Note: the PDK is modified. The flow below ran on ASAP7 with modified .lib files, in which the cells' delays, pin capacitances and power were randomly rescaled. The results are therefore not those of the original ASAP7. The other PDK files (.lef, .gds, wire RC) are unchanged.

[src/rtl/ifetch_pkg.sv]
// Shared types and constants for the DLX instruction-fetch sequencer.
package ifetch_pkg;

    typedef enum logic {
        RUN  = 1'b0,
        HALT = 1'b1
    } state_t;

    typedef struct packed {
        logic [31:0] pc;
        logic [31:0] instr;
    } fetch_entry_t;

    localparam int unsigned INSTR_BYTES = 4;

endpackage

[src/rtl/ifetch_fifo.sv]
// DEPTH-entry synchronous FIFO of fetch entries with single-cycle flush.
module ifetch_fifo
    import ifetch_pkg::*;
#(
    parameter int DEPTH = 2,
    parameter int CNT_W = $clog2(DEPTH + 1)
) (
    input  logic             clk,
    input  logic             rst,
    input  logic             flush,
    input  logic             push,
    input  logic             pop,
    input  fetch_entry_t     din,
    output fetch_entry_t     head,
    output logic [CNT_W-1:0] count
);

    localparam int PTR_W = (DEPTH > 1) ? $clog2(DEPTH) : 1;

    fetch_entry_t     mem [DEPTH];
    logic [PTR_W-1:0] rd_ptr;
    logic [PTR_W-1:0] wr_ptr;

    function automatic logic [PTR_W-1:0] next_ptr(input logic [PTR_W-1:0] ptr);
        return (ptr == PTR_W'(DEPTH - 1)) ? '0 : ptr + 1'b1;
    endfunction

    // Storage is cleared on reset so the head reads as zero before the first push.
    always_ff @(posedge clk or posedge rst) begin
        if (rst) begin
            for (int i = 0; i < DEPTH; i++) begin
                mem[i] <= '0;
            end
        end else if (push && !flush) begin
            mem[wr_ptr] <= din;
        end
    end

    always_ff @(posedge clk or posedge rst) begin
        if (rst) begin
            rd_ptr <= '0;
            wr_ptr <= '0;
            count  <= '0;
        end else if (flush) begin
            rd_ptr <= '0;
            wr_ptr <= '0;
            count  <= '0;
        end else begin
            if (push) begin
                wr_ptr <= next_ptr(wr_ptr);
            end
            if (pop) begin
                rd_ptr <= next_ptr(rd_ptr);
            end
            case ({push, pop})
                2'b10:   count <= count + 1'b1;
                2'b01:   count <= count - 1'b1;
                default: count <= count;
            endcase
        end
    end

    assign head = mem[rd_ptr];

endmodule

[src/rtl/ifetch_ctrl.sv]
// Instruction-fetch sequencer: PC, imem address, fetch FIFO, redirect and halt.
// Optional IFETCH_STATS_EN adds push and full-stall counters.
module ifetch_ctrl
    import ifetch_pkg::*;
#(
    parameter logic [31:0] RESET_PC   = 32'h0000_0000,
    parameter int          DEPTH      = 2,
    parameter int          IMEM_WORDS = 256
) (
    input  logic        clk,
    input  logic        rst,
    output logic [31:0] imem_addr,
    input  logic [31:0] imem_instr,
    input  logic        redirect_valid,
    input  logic [31:0] redirect_pc,
    output logic        out_valid,
    input  logic        out_ready,
    output logic [31:0] out_pc,
    output logic [31:0] out_instr,
`ifdef IFETCH_STATS_EN
    output logic [31:0] stat_fetched,
    output logic [31:0] stat_stall,
`endif
    output logic        fault
);

    localparam int          CNT_W = $clog2(DEPTH + 1);
    localparam logic [32:0] LIMIT = 33'(INSTR_BYTES * IMEM_WORDS);

    state_t           state, state_nxt;
    logic [31:0]      pc, pc_nxt;
    logic [CNT_W-1:0] count;
    logic             push, pop, flush;
    logic             redirect_bad;
    logic [32:0]      seq_pc;
    fetch_entry_t     head;

    assign imem_addr = pc;
    assign out_valid = (count != '0);
    assign out_pc    = head.pc;
    assign out_instr = head.instr;
    assign fault     = (state == HALT);

    // 33-bit arithmetic so the range check sees the carry before any wrap.
    assign seq_pc       = {1'b0, pc} + 33'(INSTR_BYTES);
    assign redirect_bad = (redirect_pc[1:0] != 2'b00) || ({1'b0, redirect_pc} >= LIMIT);

    always_ff @(posedge clk or posedge rst) begin
        if (rst) begin
            state <= RUN;
            pc    <= RESET_PC;
        end else begin
            state <= state_nxt;
            pc    <= pc_nxt;
        end
    end

    always_comb begin
        state_nxt = state;
        pc_nxt    = pc;
        push      = 1'b0;
        pop       = 1'b0;
        flush     = 1'b0;
        if (redirect_valid) begin
            flush     = 1'b1;
            pc_nxt    = redirect_pc;
            state_nxt = redirect_bad ? HALT : RUN;
        end else begin
            pop = out_valid && out_ready;
            if (state == RUN && ((count < CNT_W'(DEPTH)) || pop)) begin
                push   = 1'b1;
                pc_nxt = seq_pc[31:0];
                if (seq_pc >= LIMIT) begin
                    state_nxt = HALT;
                end
            end
        end
    end

    ifetch_fifo #(
        .DEPTH (DEPTH),
        .CNT_W (CNT_W)
    ) u_fifo (
        .clk   (clk),
        .rst   (rst),
        .flush (flush),
        .push  (push),
        .pop   (pop),
        .din   ('{pc: pc, instr: imem_instr}),
        .head  (head),
        .count (count)
    );

`ifdef IFETCH_STATS_EN
    logic stall;

    // A RUN cycle without redirect that does not push can only be a full FIFO.
    assign stall = (state == RUN) && !redirect_valid && !push;

    always_ff @(posedge clk or posedge rst) begin
        if (rst) begin
            stat_fetched <= '0;
            stat_stall   <= '0;
        end else begin
            if (push && (stat_fetched != '1)) begin
                stat_fetched <= stat_fetched + 1'b1;
            end
            if (stall && (stat_stall != '1)) begin
                stat_stall <= stat_stall + 1'b1;
            end
        end
    end
`endif

endmodule

[config.mk]
export PLATFORM = asap7
export DESIGN_NAME = ifetch_ctrl
export DESIGN_NICKNAME = d
export VERILOG_FILES = /design/src/rtl/ifetch_pkg.sv /design/src/rtl/ifetch_fifo.sv /design/src/rtl/ifetch_ctrl.sv
export SDC_FILE = /design/constraint.sdc
export NUM_CORES = 1
export LEC_CHECK = 0
export ABC_AREA = 1
export BUFFER_PORTS_ARGS = -buffer_cell BUFx2_ASAP7_75t_R
export CAP_MARGIN = 20
export CORE_MARGIN = 0.75
export CORE_UTILIZATION = 55
export CORNER = TC
export CTS_CLUSTER_DIAMETER = 10
export CTS_CLUSTER_SIZE = 14
export DETAILED_ROUTE_END_ITERATION = 16
export PLACE_DENSITY = 0.87
export SYNTH_ARGS = -nofsm -noshare
export SYNTH_HDL_FRONTEND = slang
export SYNTH_HIERARCHICAL = 1
export SYNTH_MINIMUM_KEEP_SIZE = 0
export SYNTH_SLANG_ARGS = --single-unit
export TC_NLDM_LIB_FILES = /design/modified/asap7sc7p5t_AO_RVT_TT_nldm_211120.lib /design/modified/asap7sc7p5t_INVBUF_RVT_TT_nldm_220122.lib /design/modified/asap7sc7p5t_OA_RVT_TT_nldm_211120.lib /design/modified/asap7sc7p5t_SIMPLE_RVT_TT_nldm_211120.lib /design/modified/asap7sc7p5t_SEQ_RVT_TT_nldm_220123.lib
[constraint.sdc]
# times in ps, capacitances in fF
create_clock -name clk -period 767 [get_ports clk]
set_input_delay 0 -clock clk [delete_from_list [all_inputs] [get_ports clk]]
set_output_delay 0 -clock clk [all_outputs]
set_load 5 [all_outputs]
[asap7_excerpts/config.mk]
# Some lines of asap7/config.mk
# The design's config.mk overrides what is set with ?=.
export DONT_USE_CELLS          = *x1p*_ASAP7* *xp*_ASAP7*
export DONT_USE_CELLS          += SDF* ICG*
export PLACE_DENSITY ?= 0.60
export MIN_ROUTING_LAYER       ?= M2
export MIN_CLK_ROUTING_LAYER   ?= M4
export MAX_ROUTING_LAYER       ?= M7
[asap7_excerpts/tech.lef]
# Some lines of asap7/lef/asap7_tech_1x_201209.lef
LAYER M2
  TYPE ROUTING ;
  DIRECTION HORIZONTAL ;
  WIDTH 0.018 ;
  PITCH 0.045 0.036 ;
END M2
LAYER M3
  TYPE ROUTING ;
  DIRECTION VERTICAL ;
  PITCH 0.036 ;
  WIDTH 0.018 ;
END M3
LAYER M4
  TYPE ROUTING ;
  DIRECTION HORIZONTAL ;
  PITCH 0.048 ;
  WIDTH 0.024 ;
END M4
LAYER M5
  TYPE ROUTING ;
  DIRECTION VERTICAL ;
  PITCH 0.048 ;
  WIDTH 0.024 ;
END M5
LAYER M6
  TYPE ROUTING ;
  DIRECTION HORIZONTAL ;
  PITCH 0.064 ;
  WIDTH 0.032 ;
END M6
LAYER M7
  TYPE ROUTING ;
  DIRECTION VERTICAL ;
  PITCH 0.064 ;
  WIDTH 0.032 ;
  TYPE ROUTING ;
  DIRECTION VERTICAL ;
END M7
# Some lines of asap7/lef/asap7sc7p5t_28_R_1x_220121a.lef
SITE asap7sc7p5t
  CLASS CORE ;
  SIZE 0.054 BY 0.270 ;
END asap7sc7p5t
[asap7_excerpts/setRC.tcl]
# Some lines of asap7/setRC.tcl
# kohm/um and fF/um, for estimates until the routed wires are extracted.
set_layer_rc -layer M2 -resistance 4.62311E-02 -capacitance 1.84542E-01
set_layer_rc -layer M3 -resistance 3.63251E-02 -capacitance 1.53955E-01
set_layer_rc -layer M4 -resistance 2.03083E-02 -capacitance 1.89434E-01
set_layer_rc -layer M5 -resistance 1.93005E-02 -capacitance 1.71593E-01
set_layer_rc -layer M6 -resistance 1.18619E-02 -capacitance 1.76146E-01
set_layer_rc -layer M7 -resistance 1.25311E-02 -capacitance 1.47030E-01
set_wire_rc -signal -resistance 3.23151E-02 -capacitance 1.73323E-01
set_wire_rc -clock -resistance 5.13971E-02 -capacitance 1.44549E-01
[asap7_excerpts/modified/cells.lib]
/* Modified .lib (not the original ASAP7 values) */
/* Excerpt of the modified library that the flow read. Cells: for some kinds of gate, the type with
   the most instances after synthesis. It also covers part of the worst setup path after layout.
   Delay tables are given for some arcs of that path, cut to the rows and columns near its slews and
   loads. Further tables are examples, with their first few index points only. Units and nominal
   conditions, the same in each file, are given once. Everything else is left out. */
/* /design/modified/asap7sc7p5t_AO_RVT_TT_nldm_211120.lib (modified) */
library (asap7sc7p5t_AO_RVT_TT_nldm_211120) {
  delay_model : table_lookup;
  capacitive_load_unit (1,ff);
  leakage_power_unit : "1pW";
  time_unit : "1ps";
  voltage_unit : "1V";
  input_threshold_pct_fall : 50;
  input_threshold_pct_rise : 50;
  nom_voltage : 0.7;
  output_threshold_pct_fall : 50;
  output_threshold_pct_rise : 50;
  slew_lower_threshold_pct_fall : 10;
  slew_lower_threshold_pct_rise : 10;
  slew_upper_threshold_pct_fall : 90;
  slew_upper_threshold_pct_rise : 90;
  lu_table_template (delay_template_7x7_x1) {
    variable_1 : input_net_transition;
    variable_2 : total_output_net_capacitance;
  }
  cell (AOI21x1_ASAP7_75t_R) {
    area : 0.11664;
    leakage_power () {
      value : 67.2883;
    }
    pin (Y) {
      direction : output;
      function : "(!A1 * !B) + (!A2 * !B)";
      max_capacitance : 23.04;
      timing () {
        related_pin : "A1";
        timing_sense : negative_unate;
        timing_type : combinational;
        cell_rise (delay_template_7x7_x1) {
          index_1 ("5, 10, 20");
          index_2 ("0.36, 0.72");
          values ( \
            "8.22399, 9.76198", \
            "9.4793, 11.0027", \
            "11.3523, 13.1862" \
          );
        }
      }
    }
    pin (A1) {
      direction : input;
      capacitance : 1.22377;
    }
    pin (A2) {
      direction : input;
      capacitance : 1.05962;
    }
    pin (B) {
      direction : input;
      capacitance : 1.24781;
    }
  }
}
/* /design/modified/asap7sc7p5t_INVBUF_RVT_TT_nldm_220122.lib (modified) */
library (asap7sc7p5t_INVBUF_RVT_TT_nldm_211120) {
  lu_table_template (delay_template_7x7_x1) {
    variable_1 : input_net_transition;
    variable_2 : total_output_net_capacitance;
  }
  cell (BUFx2_ASAP7_75t_R) {
    area : 0.0729;
    leakage_power () {
      value : 65.4845;
    }
    pin (Y) {
      direction : output;
      function : "A";
      max_capacitance : 92.16;
    }
    pin (A) {
      direction : input;
      capacitance : 0.411395;
    }
  }
  cell (BUFx6f_ASAP7_75t_R) {
    area : 0.1458;
    pin (Y) {
      direction : output;
      function : "A";
      max_capacitance : 184.32;
      timing () {
        related_pin : "A";
        timing_sense : positive_unate;
        timing_type : combinational;
        cell_fall (delay_template_7x7_x1) {
          index_1 ("40, 80, 160, 320");
          index_2 ("46.08, 92.16");
          values ( \
            "57.2942, 84.7232", \
            "66.9426, 94.2722", \
            "80.2389, 107.586", \
            "99.0003, 126.102" \
          );
        }
      }
    }
    pin (A) {
      direction : input;
      capacitance : 0.92621;
    }
  }
  cell (INVx1_ASAP7_75t_R) {
    area : 0.04374;
    leakage_power () {
      value : 47.0661;
    }
    pin (Y) {
      direction : output;
      function : "!A";
      max_capacitance : 46.08;
      timing () {
        related_pin : "A";
        timing_sense : negative_unate;
        timing_type : combinational;
        cell_fall (delay_template_7x7_x1) {
          index_1 ("10, 20, 40, 80, 160");
          index_2 ("0.72, 1.44, 2.88, 5.76, 11.52");
          values ( \
            "6.17042, 8.12768, 11.8694, 19.3194, 34.2088", \
            "8.08488, 10.6994, 14.7214, 22.1576, 37.1192", \
            "10.6152, 14.2581, 19.6666, 28.0392, 42.924", \
            "13.886, 18.9743, 26.5573, 37.714, 54.429", \
            "18.0148, 24.9911, 35.4924, 50.9826, 73.7034" \
          );
        }
      }
    }
    pin (A) {
      direction : input;
      capacitance : 0.452547;
    }
  }
}
/* /design/modified/asap7sc7p5t_OA_RVT_TT_nldm_211120.lib (modified) */
library (asap7sc7p5t_OA_RVT_TT_nldm_211120) {
  lu_table_template (delay_template_7x7_x1) {
    variable_1 : input_net_transition;
    variable_2 : total_output_net_capacitance;
  }
  power_lut_template (power_template_7x7_x1) {
    variable_1 : input_transition_time;
    variable_2 : total_output_net_capacitance;
  }
  cell (OA21x2_ASAP7_75t_R) {
    area : 0.10206;
    leakage_power () {
      value : 115.584;
    }
    pin (Y) {
      direction : output;
      function : "(A1 * B) + (A2 * B)";
      max_capacitance : 92.16;
      timing () {
        related_pin : "A1";
        timing_sense : positive_unate;
        timing_type : combinational;
        cell_rise (delay_template_7x7_x1) {
          index_1 ("5, 10");
          index_2 ("1.44, 2.88");
          values ( \
            "23.9798, 28.1725", \
            "25.7088, 29.8987" \
          );
        }
      }
      internal_power () {
        related_pin : "B";
        when : "(!A1 * A2)";
        rise_power (power_template_7x7_x1) {
          index_1 ("5, 10, 20");
          index_2 ("1.44, 2.88, 5.76");
          values ( \
            "0.128724, 0.134944, 0.141256", \
            "0.12598, 0.132013, 0.138485", \
            "0.122879, 0.125671, 0.132701" \
          );
        }
      }
    }
    pin (A1) {
      direction : input;
      capacitance : 0.63234;
    }
    pin (A2) {
      direction : input;
      capacitance : 0.666776;
    }
    pin (B) {
      direction : input;
      capacitance : 0.652826;
    }
  }
}
/* /design/modified/asap7sc7p5t_SIMPLE_RVT_TT_nldm_211120.lib (modified) */
library (asap7sc7p5t_SIMPLE_RVT_TT_nldm_211120) {
  lu_table_template (delay_template_7x7_x1) {
    variable_1 : input_net_transition;
    variable_2 : total_output_net_capacitance;
  }
  power_lut_template (power_template_7x7_x1) {
    variable_1 : input_transition_time;
    variable_2 : total_output_net_capacitance;
  }
  cell (AND2x2_ASAP7_75t_R) {
    area : 0.08748;
    leakage_power () {
      value : 85.378;
    }
    pin (Y) {
      direction : output;
      function : "(A * B)";
      max_capacitance : 92.16;
      timing () {
        related_pin : "B";
        timing_sense : positive_unate;
        timing_type : combinational;
        cell_rise (delay_template_7x7_x1) {
          index_1 ("10, 20");
          index_2 ("5.76, 11.52, 23.04, 46.08");
          values ( \
            "30.2995, 41.8303, 64.2552, 109.072", \
            "33.2788, 44.7957, 67.2893, 112.051" \
          );
        }
      }
    }
    pin (A) {
      direction : input;
      capacitance : 0.434993;
    }
    pin (B) {
      direction : input;
      capacitance : 0.47369;
    }
  }
  cell (NAND2x1_ASAP7_75t_R) {
    area : 0.08748;
    leakage_power () {
      value : 94.8849;
    }
    pin (Y) {
      direction : output;
      function : "(!A) + (!B)";
      max_capacitance : 46.08;
      timing () {
        related_pin : "B";
        timing_sense : negative_unate;
        timing_type : combinational;
        cell_rise (delay_template_7x7_x1) {
          index_1 ("80, 160");
          index_2 ("0.72, 1.44");
          values ( \
            "28.2587, 35.9149", \
            "39.1906, 49.4809" \
          );
        }
      }
      internal_power () {
        related_pin : "B";
        rise_power (power_template_7x7_x1) {
          index_1 ("5, 10");
          index_2 ("0.72, 1.44, 2.88");
          values ( \
            "0.133788, 0.13911, 0.14342", \
            "0.128524, 0.132694, 0.137517" \
          );
        }
      }
    }
    pin (A) {
      direction : input;
      capacitance : 0.950576;
    }
    pin (B) {
      direction : input;
      capacitance : 0.950718;
    }
  }
  cell (NOR2x1_ASAP7_75t_R) {
    area : 0.08748;
    leakage_power () {
      value : 53.3408;
    }
    pin (Y) {
      direction : output;
      function : "(!A * !B)";
      max_capacitance : 46.08;
      timing () {
        related_pin : "A";
        timing_sense : negative_unate;
        timing_type : combinational;
        cell_rise (delay_template_7x7_x1) {
          index_1 ("5, 10, 20");
          index_2 ("0.72, 1.44, 2.88");
          values ( \
            "12.4398, 16.2004, 23.6087", \
            "14.4552, 18.2454, 25.6922", \
            "17.655, 21.8725, 29.3593" \
          );
        }
      }
    }
    pin (A) {
      direction : input;
      capacitance : 0.871183;
    }
    pin (B) {
      direction : input;
      capacitance : 0.884947;
    }
  }
  cell (OR3x1_ASAP7_75t_R) {
    area : 0.08748;
    leakage_power () {
      value : 94.835;
    }
    pin (Y) {
      direction : output;
      function : "(A) + (B) + (C)";
      max_capacitance : 46.08;
      timing () {
        related_pin : "B";
        timing_sense : positive_unate;
        timing_type : combinational;
        cell_fall (delay_template_7x7_x1) {
          index_1 ("20, 40, 80");
          index_2 ("11.52, 23.04");
          values ( \
            "55.9323, 85.8928", \
            "59.6094, 89.564", \
            "65.7577, 95.7456" \
          );
        }
      }
    }
    pin (A) {
      direction : input;
      capacitance : 0.621084;
    }
    pin (B) {
      direction : input;
      capacitance : 0.580715;
    }
    pin (C) {
      direction : input;
      capacitance : 0.581015;
    }
  }
  cell (TIEHIx1_ASAP7_75t_R) {
    area : 0.04374;
    leakage_power () {
      value : 0.5261;
    }
    pin (H) {
      direction : output;
      function : "1";
    }
  }
  cell (XOR2x2_ASAP7_75t_R) {
    area : 0.16038;
    leakage_power () {
      value : 174.685;
    }
    pin (Y) {
      direction : output;
      function : "(A * !B) + (!A * B)";
      max_capacitance : 92.16;
      timing () {
        related_pin : "A";
        timing_sense : positive_unate;
        timing_type : combinational;
        when : "!B";
        cell_rise (delay_template_7x7_x1) {
          index_1 ("5, 10, 20");
          index_2 ("1.44, 2.88");
          values ( \
            "29.1166, 34.0547", \
            "30.6414, 35.5761", \
            "33.4686, 38.3803" \
          );
        }
      }
    }
    pin (A) {
      direction : input;
      capacitance : 0.810337;
    }
    pin (B) {
      direction : input;
      capacitance : 0.855387;
    }
  }
}
/* /design/modified/asap7sc7p5t_SEQ_RVT_TT_nldm_220123.lib (modified) */
library (asap7sc7p5t_SEQ_RVT_TT_nldm_220123) {
  lu_table_template (delay_template_7x7) {
    variable_1 : input_net_transition;
    variable_2 : total_output_net_capacitance;
  }
  power_lut_template (passive_power_template_7x1) {
    variable_1 : input_transition_time;
  }
  cell (DFFASRHQNx1_ASAP7_75t_R) {
    area : 0.37908;
    leakage_power () {
      value : 236.615;
    }
    pin (QN) {
      direction : output;
      function : "IQN";
      max_capacitance : 46.08;
      timing () {
        related_pin : "CLK";
        timing_sense : non_unate;
        timing_type : rising_edge;
        cell_rise (delay_template_7x7) {
          index_1 ("10, 20");
          index_2 ("1.44, 2.88");
          values ( \
            "43.6467, 50.0478", \
            "46.1762, 52.5704" \
          );
        }
      }
    }
    pin (CLK) {
      direction : input;
      capacitance : 0.36569;
      internal_power () {
        when : "(!D * !RESETN * !SETN * !QN)";
        rise_power (passive_power_template_7x1) {
          index_1 ("5, 10");
          values ( \
            "0.280365, 0.277313" \
          );
        }
      }
    }
    pin (D) {
      direction : input;
      capacitance : 0.443726;
    }
    pin (RESETN) {
      direction : input;
      capacitance : 0.584434;
    }
    pin (SETN) {
      direction : input;
      capacitance : 0.852766;
    }
    ff (IQN,IQNN) {
      clear : "!SETN";
      clocked_on : "CLK";
      next_state : "!D";
      preset : "!RESETN";
    }
  }
}
(results with the modified .lib)
The excerpt's cells in the synthesized netlist
{"cell": "DFFASRHQNx1", "n": 165, "total_area_um2": 62.548}
{"cell": "NAND2x1", "n": 164, "total_area_um2": 14.347}
{"cell": "OA21x2", "n": 131, "total_area_um2": 13.370}
{"cell": "AND2x2", "n": 79, "total_area_um2": 6.911}
{"cell": "AOI21x1", "n": 76, "total_area_um2": 8.865}
{"cell": "INVx1", "n": 52, "total_area_um2": 2.274}
{"cell": "BUFx2", "n": 29, "total_area_um2": 2.114}
{"cell": "OR3x1", "n": 26, "total_area_um2": 2.274}
{"cell": "NOR2x1", "n": 21, "total_area_um2": 1.837}
{"cell": "XOR2x2", "n": 8, "total_area_um2": 1.283}
{"cell": "BUFx6f", "n": 6, "total_area_um2": 0.875}
{"cell": "TIEHIx1", "n": 2, "total_area_um2": 0.087}
{"cell": "other types (17)", "n": 147, "total_area_um2": 17.277}
{"cell": "total", "n": 906, "total_area_um2": 134.063}

Slew, load and delay along the final worst setup path
Loads are pin plus wire capacitance. Wire resistance can move a delay away from a plain table lookup.
{"block": "layout_launch", "path_kind": "register to register", "launch_clock_arrival_ps": 83.0}
{"cell": "DFFASRHQNx1", "pins": "CLK->QN", "edges": "rise->rise", "wire_delay_in_ps": 0.0, "input_transition_ps": 16.6, "fanout": 3, "load_fF": 2.40, "cell_delay_ps": 49.4, "t_out_ps": 132.5}
{"cell": "INVx1", "pins": "A->Y", "edges": "rise->fall", "wire_delay_in_ps": 0.3, "input_transition_ps": 26.8, "fanout": 3, "load_fF": 1.88, "cell_delay_ps": 13.2, "t_out_ps": 146.0}
{"cell": "INVx1", "pins": "A->Y", "edges": "fall->rise", "wire_delay_in_ps": 0.1, "input_transition_ps": 15.4, "fanout": 1, "load_fF": 0.75, "cell_delay_ps": 8.3, "t_out_ps": 154.4}
{"cell": "OA21x2", "pins": "A1->Y", "edges": "rise->rise", "wire_delay_in_ps": 0.1, "input_transition_ps": 9.1, "fanout": 2, "load_fF": 1.58, "cell_delay_ps": 25.8, "t_out_ps": 180.2}
{"cell": "AND2x2", "pins": "B->Y", "edges": "rise->rise", "wire_delay_in_ps": 0.1, "input_transition_ps": 15.0, "fanout": 29, "load_fF": 21.92, "cell_delay_ps": 60.7, "t_out_ps": 241.1}
{"cell": "INVx1", "pins": "A->Y", "edges": "rise->fall", "wire_delay_in_ps": 5.2, "input_transition_ps": 107.1, "fanout": 4, "load_fF": 3.44, "cell_delay_ps": 31.9, "t_out_ps": 278.2}
{"cell": "OR3x1", "pins": "B->Y", "edges": "fall->fall", "wire_delay_in_ps": 0.2, "input_transition_ps": 38.1, "fanout": 19, "load_fF": 17.76, "cell_delay_ps": 73.9, "t_out_ps": 352.3}
{"cell": "BUFx6f", "pins": "A->Y", "edges": "fall->fall", "wire_delay_in_ps": 2.9, "input_transition_ps": 108.1, "fanout": 68, "load_fF": 64.11, "cell_delay_ps": 61.3, "t_out_ps": 416.5}
{"cell": "NAND2x1", "pins": "B->Y", "edges": "fall->rise", "wire_delay_in_ps": 37.0, "input_transition_ps": 146.1, "fanout": 1, "load_fF": 1.20, "cell_delay_ps": 43.8, "t_out_ps": 497.2}
{"cell": "OA21x2", "pins": "B->Y", "edges": "rise->rise", "wire_delay_in_ps": 0.1, "input_transition_ps": 47.6, "fanout": 1, "load_fF": 0.64, "cell_delay_ps": 32.3, "t_out_ps": 529.6}
{"cell": "BUFx2", "pins": "A->Y", "edges": "rise->rise", "wire_delay_in_ps": 0.1, "input_transition_ps": 15.2, "fanout": 1, "load_fF": 0.59, "cell_delay_ps": 20.2, "t_out_ps": 549.9}
{"block": "layout_capture", "arrival_time_ps": 549.9, "t_required_ps": 835.6, "slack_ps": 285.7}

(results with the modified .lib)
==> flow_summary.ini <==
[setup_path]
path_depth = 10
critPathTopFamily = simple AND/OR/NAND/NOR gates
cpMaxStageDelayCell = OR3x1
critPathArrivalTime_ps = 550
critPathKind = reg -> reg
critPathCaptureType = flop
required_ps = 836
critPathMaxFanout = 68
slowest_delay_ps = 74
cp_common_cell = INVx1
worst_setup_path_start_kind = flop
worst-path-buf-inv = 5
reg2reg_depth = 10
crit_chain = INVx1, INVx1, OA21x2, AND2x2, INVx1, OR3x1, BUFx6f, NAND2x1, OA21x2, BUFx2

[clock_network]
post-cts-setup-buffers = 0
cts.clk_slew.worst_paths_ps = 18
cts_made_buffers = 17
cts_buffer_depth = 2
clk_latency_ps = 85
hold_buffers = 249
clock_sinks = 165
post_cts_resized = 0
cts.htree.levels = 4
clockRootBuffer = BUFx4
cts_tree = built

[die]
row_count = 57
die_y_um = 17.1
die_width_um = 17.1
start_util = 0.558
io_pins = 166
die-area_um2 = 293
core_area_um2 = 240

[timing]
clock.fmax_mhz = 2080
fin_crit_ps = 481
slew_viol_final = 0
worst_pin_slew_ps = 284
hold_violations = 14
finalSetupViolCount = 0
slew_headroom = 0.113
holdWs_ps = -1.65
fin_crit_sh = 0.628
setup_tns_ps = 0
rsz0062_at_grt = no
fin_skew_ps = 5.70

[synthesis]
syn-cell-area_um2 = 134
synth_top_area_cell = DFFASRHQNx1
synth_compound_area_frac = 0.226
seq_area_frac_synth = 0.467
ys_seq_elements = 165
avgSynthCellArea_um2 = 0.148
synth_comb_area_leader = simple AND/OR/NAND/NOR gates
synth_top_cell_area_share = 0.467
yosysWarnings = 33
synth-xor-area-share = 0.00957
synth_adder_area_share = 0
ys_types = 29
synth-simple-area-share = 0.229
netlist_instances = 906
synth_area_leaders = DFFASRHQNx1, NAND2x1, OA21x2, AOI21x1, AND2x2

[grt]
gr-total-overflow = 0
grt_pass1_vias = 10183
grt_pass1_wl_um = 5130
grt_usage = 0.133
grt_start_max_net_pins = 77

[status]
violations = hold timing
status = finished with violations

[route]
wire_per_inst_um = 2.03
wl_um = 3190
drc_errors = 0
vias_per_cell = 6.89
drt_pass1_iterations = 4
via_count = 10852
ant_nets = 0
drt_first_iter_violations = 214

[final_layout]
multiInputGateArea_um2 = 62.3
final_common_cell = BUFx2
seqCellArea_um2 = 62.5
final_cell_mix = BUFx2, DFFASRHQNx1, TIEHIx1
nets = 1515
antenna_cells = 0
final_util = 0.732
layout-drive-gt1-share = 0.481
fillers = 1007
area_growth_pct = 31.1

[placement]
globalplace.congestion = 0.555
port_buffers = 165
hpwl_um = 1950

[power]
power_density_nw_per_um2 = 3300
ir_drop_mv = 1.85
p_leak_nw = 105

[min_path]
hp-class = in -> async

[job]
drv_cap = 0
-- worst paths after layout --
check	from	slack (ps)	to
max	u_fifo/count[1]	286	u_fifo/mem[73]
min	rst	-2	u_fifo/mem[36]
max reg2reg	u_fifo/count[1]	286	u_fifo/mem[73]
min reg2reg	fault	55	fault
max in group asynchronous	rst	595	u_fifo/mem[103]
min in group clk	redirect_pc[29]	2	imem_addr[29]
-- metal layers --
| layer | routed length (um) | GRT usage | vias up | share of wire |
|---|---|---|---|---|
| M1 | - | - | 3941 | - |
| M2 | 982 | 0.296 | 5842 | 0.31 |
| M3 | 1710 | 0.290 | 941 | 0.54 |
| M4 | 415 | 0.0322 | 128 | 0.13 |
| M5 | 82 | 0.0289 | 0 | 0.026 |
| M6 | 0 | 0 | 0 | 0 |
| M7 | 0 | 0 | - | 0 |
-- through the flow --
stage / total power, W / instances / hold slack [ps] / worst slack, ps / cell area (um^2)
finish: 0.000581 / 1574 / -1.65 / 286 / 176
detailed placement: 0.000329 / 1292 / 27.8 / 307 / 151
floorplan: 0.000309 / 1069 / 8.99 / 450 / 141
global placement: 0.000326 / 1290 / 27.1 / 313 / 150
global route: 0.000594 / 1574 / 0.698 / 283 / 176
CTS: 0.000578 / 1573 / 0.0474 / 318 / 176
-- synthesized netlist by cell type --
| cell | n |
|---|---|
| OR4x1 | 11 |
| OR5x1 | 4 |
| BUFx4f | 9 |
| OR2x2 | 16 |
| AO32x1 | 10 |
| TIEHIx1 | 2 |
| NAND2x2 | 2 |
| NOR2x1 | 21 |
| XOR2x2 | 8 |
| AO21x1 | 18 |
| INVx1 | 52 |
| OAI21x1 | 10 |
| OR3x1 | 26 |
| AOI21x1 | 76 |
| AND3x1 | 14 |
| NAND2x1 | 164 |
| NOR2x2 | 5 |
| AO221x1 | 19 |
| BUFx2 | 29 |
| AOI22x1 | 4 |
| BUFx3 | 14 |
| AND2x2 | 79 |
| AO22x1 | 1 |
| BUFx6f | 6 |
| BUFx12f | 6 |
| OA21x2 | 131 |
| OR3x2 | 1 |
| AO31x2 | 3 |
| DFFASRHQNx1 | 165 |
-- registers in the layout (all words and copies together), names as in the netlist --
signal         flops
u_fifo/mem       128
u_fifo/wr_ptr      1
u_fifo/count       2
imem_addr         32
fault              1
u_fifo/rd_ptr      1
-- worst reg2reg max path: cells and delay by family (launching register included) --
kind / cells / stage delay [ps]
AO/OA/AOI/OAI: 2 / 58
flip-flops: 1 / 49
buffers and inverters: 5 / 143
AND/OR/NAND/NOR: 3 / 216
-- where the power goes --
| group | internal, W | switching (W) |
|---|---|---|
| clock network | 0.000144 | 0.0000897 |
| logic | 0.0000447 | 0.0000649 |
| registers | 0.000231 | 0.00000675 |
-- cells by family after synthesis --
kind of cell,count (synthesis)
and+or+nand+nor,343
xor gates and xnor gates,8
other,2
DFF,165
buffers and inverters,116
AOI/OAI and AO/OA,272
-- final cells by class --
type,count,area share
tie,165,0.0411
clock inverter,12,0.0119
inverter,52,0.0132
timing repair buffer,423,0.180
sequential,165,0.356
multi-input combinational,623,0.355
tap,114,0.0189
clock buffer,20,0.0248
Power figures use the tool's default switching activity.
